### src/rtl/ltc2195_cfg_seq.sv
// Power-up / on-demand register write sequencer for the LTC2195 command port.
// Optional test-pattern entries are enabled by defining LTC2195_CFG_TESTPAT_EN.
//
// state    | meaning
// ---------+----------------------------------------------------
// POR_WAIT | settle after reset before the first write
// ISSUE    | one cycle: load addr/data from table, fire trigger
// GAP      | idle while the SPI engine shifts the transfer out
// DONE     | table fully written, waiting for start_in
module ltc2195_cfg_seq #(
  parameter int POR_CYCLES = 1000,
  parameter int GAP_CYCLES = 64
) (
  input  logic        clk_in,
  input  logic        rst_n_in,
  input  logic        start_in,
  input  logic [7:0]  outmode_in,
  input  logic [7:0]  fmt_in,
`ifdef LTC2195_CFG_TESTPAT_EN
  input  logic [13:0] testpat_in,
  input  logic        testpat_en_in,
`endif
  output logic        cmd_trig_out,
  output logic [15:0] cmd_addr_out,
  output logic [15:0] cmd_data_out,
  output logic        busy_out,
  output logic        done_out,
  output logic [2:0]  index_out
);

`ifdef LTC2195_CFG_TESTPAT_EN
  localparam int N_WRITES = 6;
`else
  localparam int N_WRITES = 5;
`endif
  localparam int MAX_CNT = (POR_CYCLES > GAP_CYCLES) ? POR_CYCLES : GAP_CYCLES;
  localparam int CW = (MAX_CNT > 1) ? $clog2(MAX_CNT) : 1;
  localparam logic [CW-1:0] POR_LAST = CW'(POR_CYCLES - 1);
  localparam logic [CW-1:0] GAP_LAST = CW'(GAP_CYCLES - 1);
  localparam logic [2:0]    LAST_IDX = 3'(N_WRITES - 1);

  typedef enum logic [1:0] {POR_WAIT, ISSUE, GAP, DONE} state_t;

  state_t        state, state_nxt;
  logic [CW-1:0] count, count_nxt;
  logic [2:0]    index, index_nxt;
  logic [15:0]   tbl_addr, tbl_data;
  logic          trig_nxt, busy_nxt, done_nxt;
  logic [15:0]   addr_nxt, data_nxt;

  // Data inputs are read live so each entry captures them in its issue cycle.
  always_comb begin
    tbl_addr = {13'd0, index};
    tbl_data = 16'h0000;
    case (index)
      3'd0:    tbl_data = 16'h0080;
      3'd2:    tbl_data = {8'h00, outmode_in};
      3'd3:    tbl_data = {8'h00, fmt_in};
`ifdef LTC2195_CFG_TESTPAT_EN
      3'd4:    tbl_data = {8'h00, testpat_en_in, 1'b0, testpat_in[13:8]};
      3'd5:    tbl_data = {8'h00, testpat_in[7:0]};
`endif
      default: tbl_data = 16'h0000;
    endcase
  end

  always_ff @(posedge clk_in or negedge rst_n_in) begin
    if (!rst_n_in) begin
      state        <= POR_WAIT;
      count        <= '0;
      index        <= 3'd0;
      cmd_trig_out <= 1'b0;
      cmd_addr_out <= 16'h0000;
      cmd_data_out <= 16'h0000;
      busy_out     <= 1'b1;
      done_out     <= 1'b0;
    end else begin
      state        <= state_nxt;
      count        <= count_nxt;
      index        <= index_nxt;
      cmd_trig_out <= trig_nxt;
      cmd_addr_out <= addr_nxt;
      cmd_data_out <= data_nxt;
      busy_out     <= busy_nxt;
      done_out     <= done_nxt;
    end
  end

  always_comb begin
    state_nxt = state;
    count_nxt = count;
    index_nxt = index;
    case (state)
      POR_WAIT: begin
        if (count == POR_LAST) begin
          state_nxt = ISSUE;
          count_nxt = '0;
          index_nxt = 3'd0;
        end else begin
          count_nxt = count + 1'b1;
        end
      end
      ISSUE: begin
        state_nxt = GAP;
        count_nxt = '0;
      end
      GAP: begin
        if (count == GAP_LAST) begin
          count_nxt = '0;
          if (index == LAST_IDX) begin
            state_nxt = DONE;
          end else begin
            state_nxt = ISSUE;
            index_nxt = index + 3'd1;
          end
        end else begin
          count_nxt = count + 1'b1;
        end
      end
      DONE: begin
        if (start_in) begin
          state_nxt = ISSUE;
          count_nxt = '0;
          index_nxt = 3'd0;
        end
      end
      default: state_nxt = POR_WAIT;
    endcase
  end

  // Trigger lags ISSUE by one edge so addr, data and strobe move together.
  always_comb begin
    trig_nxt = (state == ISSUE);
    addr_nxt = (state == ISSUE) ? tbl_addr : cmd_addr_out;
    data_nxt = (state == ISSUE) ? tbl_data : cmd_data_out;
    done_nxt = (state == DONE) && !start_in;
    busy_nxt = !done_nxt;
  end

  assign index_out = index;

endmodule
### config.mk
export PLATFORM = asap7
export DESIGN_NAME = ltc2195_cfg_seq
export DESIGN_NICKNAME = d
export VERILOG_FILES = /design/src/rtl/ltc2195_cfg_seq.sv
export SDC_FILE = /design/constraint.sdc
export NUM_CORES = 1
export LEC_CHECK = 0
export BUFFER_PORTS_ARGS = -buffer_cell BUFx4_ASAP7_75t_R
export CORE_UTILIZATION = 56
export CORNER = WC
export CTS_BUF_LIST = BUFx8_ASAP7_75t_R BUFx16f_ASAP7_75t_R
export DETAILED_ROUTE_END_ITERATION = 10
export PLACE_DENSITY = 0.88
export SYNTH_ARGS = -nofsm -noshare
export SYNTH_HDL_FRONTEND = slang
export SYNTH_SLANG_ARGS = --single-unit
### constraint.sdc
# times in ps, capacitances in fF
create_clock -name clk_in -period 780 [get_ports clk_in]
set_clock_uncertainty 5 [all_clocks]
set_input_delay 39 -clock clk_in [delete_from_list [all_inputs] [get_ports clk_in]]
set_output_delay 39 -clock clk_in [all_outputs]
set_load 1 [all_outputs]
==> metrics.csv, run 1 <==
metric,value,unit
via_per_inst,5.93,
synth_top_area_share,47.3,%
grtUsageTotal,8.14,%
rsz0062_at_grt,no,
holdBufCountCts,1,
m3_length,206,microns
synthesis.area,23.2,sq um
htree_num_levels,2,
start_kind,flip-flop,
cts.repair.resized,0,
syn_to_final_growth,25.0,%
grt_max_degree,30,
ys_ff_latch,29,
n_antenna_cell,0,
die_w,8.44,microns
dr.pass1.iters,4,
hp-class,input pin to async pin,
cp.required,808,ps
setup_ws,208,ps
routedWlPerCell,1.53,microns
dpl.hpwl,333,microns
routed.top_layer,M5,
utilization,73.4,%
rows,23,
outcome,finished clean,
wl_m2,133,microns
r2r-end,index_out[0]$_DFFE_PN0P_,
cts_tree,built,
wl_m4,52,microns
cts-root-buf,BUFx8,
place_inst,269,
ff2ff_setup_slack,208,ps
io_pins,57,
ir_drop,1.64,mV
clk_latency,66,ps
yosys_warnings,1,
yosysSeqAreaShare,47.3,%
grt-ovfl-total,0,
final_common_cell,BUFx4,
clkTransAtPathRegs,20,ps
die_area,71.2,sq um
routed-via-count,1649,
clock_tree.buffer_depth,2,
power_leakage,318,nW
slew_violations,0,
most-common-layout-cells,"BUFx4, DFFASRHQNx1, TIEHIx1",
setup_violations,0,
fmax,1750,MHz
reg2reg_from,state[0]$_DFFE_PN0P_,
critPathMaxFanout,15,
tns,0,ps
wl,426,microns
grt_pass1_wl,709,microns
drive_gt1_share,30.2,%
post_cts.repair.setup_buffers,0,
reg2regPathDepth,6,
gp_congestion,0.480,
synthCells,169,
grt_pass1_vias,1661,
nets,250,
cellPowerDensity,4510,nW/um^2
cts_inserted_buffers,5,
die_h,8.44,microns
fin_crit,572,ps
critPathLaunch,state[0]$_DFFE_PN0P_,
cp_data_arrival_time,599,ps
drtIter0Drc,23,
stdcell_count,278,
yosys-top-cells-area,"DFFASRHQNx1, BUFx2, OA21x2",
syn_avg_cell_area,0.137,sq um
fin_crit_sh,73.3,%
finalHoldViolations,0,
critical_path_class,flip-flop to flip-flop,
fp.coreArea,39.6,sq um
worstSetupEndpointType,flip-flop,
tightest_slew,166,ps
post-place-ws,209,ps
ys_types,30,
synth_top_area_cell,DFFASRHQNx1,
drc,0,
slew_headroom,48.2,%
clkSinkCount,29,
max-cap-violations,0,
initial_core_util,58.7,%
port_buffers,35,
ant_nets,0,
registers in the layout (all words and copies together) (netlist names):
signal,cells
busy_out,1
cmd_addr_out,3
cmd_data_out,8
cmd_trig_out,1
count,10
done_out,1
index_out,3
state,2
critical path, cell delays in order (launching register included):
cell         delay, ps
DFFASRHQNx1        131
INVx1               66
NAND2x1             72
INVx1               91
AO21x1              66
OR5x2               92
OAI21x1             15
synth_stat cells:
library cell	instances
XOR2x2	1
AND3x1	7
OR2x2	2
BUFx3	1
AO21x1	11
BUFx4f	1
DFFASRHQNx1	29
OR4x1	1
BUFx6f	2
TIELOx1	1
OR5x1	2
BUFx2	25
AO32x1	3
OR4x2	1
OAI22x1	1
OR5x2	3
INVx2	1
OR3x1	7
INVx1	27
XNOR2x2	2
OAI21x1	4
TIEHIx1	1
NOR3x1	2
AND2x2	4
OA21x2	12
OA211x2	1
AND5x1	1
NOR2x1	3
AO221x1	7
NAND2x1	6
cell type report:
type | count | area [sq um]
flip-flops and latches | 29 | 11.0
multi-input cells | 81 | 8.59
well taps | 46 | 1.34
clock inverters | 3 | 0.160
inverters | 28 | 1.24
repair buffers | 36 | 3.65
fillers | 217 | 10.5
tie cells | 50 | 2.19
clock buffers | 5 | 0.875
cells by family after synthesis:
group | share of synthesized area [%]
other cells | 0.377
compound gates | 18.5
flops | 47.3
buf+inv | 15.3
simple gates | 16.4
xor+xnor | 2.07
routing by layer:
layer / vias to the layer above / track usage [%]
M5: 0 / 4.28
M2: 851 / 14.8
M7: - / 0
M3: 137 / 17.0
M4: 41 / 4.14
M6: 0 / 0
M1: 620 / -
how the worst max path moves through the flow:
stage / depth (start not counted) / to
detailed placement: 6 / index_out[0]$_DFFE_PN0P_
global route: 6 / index_out[0]$_DFFE_PN0P_
finish: 6 / index_out[0]$_DFFE_PN0P_
floorplan: 6 / index_out[0]$_DFFE_PN0P_
CTS: 6 / index_out[0]$_DFFE_PN0P_
global placement: 6 / index_out[0]$_DFFE_PN0P_
through the flow:
step,power [mW],area [sq um],hold slack [ps]
finish,0.131,29.0,5.45
global route,0.136,29.0,8.55
CTS,0.132,29.0,8.55
detailed placement,0.101,27.9,61.9
global placement,0.100,27.9,60.9
floorplan,0.0882,25.3,-8.84
where the power goes:
part	switching [mW]	internal, mW
combinational	0.0183	0.0279
sequential	0.0102	0.0443
clock	0.0122	0.0177
No activity file was read; power rests on OpenSTA's default activity.
==> run 2, diff against run 1 <==
- CORE_UTILIZATION: 56 -> 47
- PLACE_DENSITY: 0.88 -> 0.8
- clock period: 780 -> 525 ps (I/O delays scaled with it)
==> run 2 against run 1 <==
  * Non-clock buffer count increased by 15
  * Global-route usage shrank 0.86 points
  * Core utilization decreased by 8.8 points
  * Sequential power increased by 40%
  * Setup slack lost 180 ps
  * Sequential share of layout area decreased by 1.7 points
  * Critical endpoint unchanged
  * Clock-buffer cell count up 1
  * Clock power grew 66%
  * Flip-flop and latch count stayed put
==> metrics.csv, run 2 (synthesis gave the netlist of run 1 again) <==
metric,value,unit
power_leakage,342,nW
cts_tree,built,
initial_core_util,49.4,%
place_inst,285,
crit_top_cell,OR5x2,
largest_reg_flops,10,
rows,25,
finalHoldViolations,0,
utilization,64.6,%
cellPowerDensity,6740,nW/um^2
cp_data_arrival_time,520,ps
wl,451,microns
critPathMaxFanout,5,
fp.coreArea,47.0,sq um
dpl.hpwl,345,microns
clk_latency,66,ps
multi_input_area,8.59,sq um
final_common_cell,BUFx4,
hp-class,input pin to async pin,
port_buffers,35,
grt_pass1_wl,729,microns
setup_violations,0,
cp_num_buf_inv,0,
routed-via-count,1732,
post_cts.repair.setup_buffers,0,
n_antenna_cell,0,
grtUsageTotal,7.28,%
htree_num_levels,2,
start_kind,flip-flop,
grt_max_degree,29,
slowest_delay,103,ps
nets,265,
fillerInstances,267,
grt-ovfl-total,0,
grt_pass1_vias,1652,
cts_inserted_buffers,5,
syn_to_final_growth,30.8,%
drc,0,
gp_congestion,0.507,
cts.repair.resized,0,
die_w,9.03,microns
seq_area,11.0,sq um
die_area,81.5,sq um
routedWlPerCell,1.52,microns
ant_nets,0,
drive_gt1_share,34.4,%
dr.pass1.iters,4,
fin_crit,494,ps
tns,0,ps
drtIter0Drc,19,
max-cap-violations,0,
post-place-ws,33.9,ps
rsz0062_at_grt,no,
ir_drop,1.52,mV
die_h,9.03,microns
clock_tree.buffer_depth,2,
critical_path_class,flip-flop to flip-flop,
crit_slowest_cell,DFFASRHQNx1,
largestRegisters,"count: 10 flops, cmd_data_out: 8 flops",
clkSinkCount,29,
slew_headroom,40.7,%
holdBufCountCts,4,
fin_crit_sh,94.0,%
cts-root-buf,BUFx8,
stdcell_count,297,
regMostFlops,count,
crit_family,simple AND/OR/NAND/NOR gates,
cp.required,551,ps
io_pins,57,
fmax,2030,MHz
power,0.205,mW
via_per_inst,5.83,
slew_violations,0,
tightest_slew,190,ps
setup_ws,31.3,ps
path_cells,"OR5x2, OR5x1, OA211x2, OR5x2, OAI21x1",
worstSetupEndpointType,flip-flop,
clkTransAtPathRegs,20,ps
most-common-layout-cells,"BUFx4, DFFASRHQNx1, TIEHIx1",
outcome,finished clean,
==> run 2: power breakdown <==
part           total, mW  internal (mW)  switching [mW]
logic             0.0786         0.0454          0.0329
clock network     0.0497         0.0311          0.0186
registers         0.0765         0.0658          0.0107
==> run 2: final cells by class <==
type                            instances  area share, %
Sequential cell                        29           36.2
Multi-Input combinational cell         81           28.3
Timing Repair Buffer                   51           15.6
Tie cell                               50           7.20
Tap cell                               50           4.80
Inverter                               28           4.08
Clock buffer                            6           3.46
Clock inverter                          2          0.384
==> run 2: routing by layer <==
metal	wire, microns	up-vias	global-route usage [%]
M7	0	-	0
M5	27	0	3.16
M2	153	926	14.2
M3	220	117	14.9
M6	0	0	0
M1	-	650	-
M4	50	39	3.44
==> run 2: final timing paths <==
check / start / slack [ps] / to / cells after the start
hold reg to reg: index_out[2]$_DFFE_PN0P_ / 93 / index_out[2]$_DFFE_PN0P_ / 1
hold / removal: rst_n_in / 10 / busy_out$_DFF_PN1_ / 4
setup / recovery: count[4]$_DFFE_PN0P_ / 31 / index_out[0]$_DFFE_PN0P_ / 5
setup reg to reg: count[4]$_DFFE_PN0P_ / 31 / index_out[0]$_DFFE_PN0P_ / 5
min in group clk_in: fmt_in[6] / 26 / cmd_data_out[6]$_DFFE_PN0P_ / 3
max in group asynchronous: rst_n_in / 377 / cmd_data_out[4]$_DFFE_PN0P_ / 5
==> run 2: metrics by stage <==
stage	instance area, sq um	hold WS [ps]
after floorplan	25.3	-21.6
after CTS	30.4	7.86
final	30.4	10.5
after global placement	28.9	48.7
after global routing	30.4	10.0
after detailed placement	28.9	49.6
==> run 2: worst register-to-register path, stage by stage, from the launching register on <==
cell and delay, ps:
DFFASRHQNx1 103, OR5x2 102, OR5x1 80, OA211x2 63, OR5x2 91, OAI21x1 15
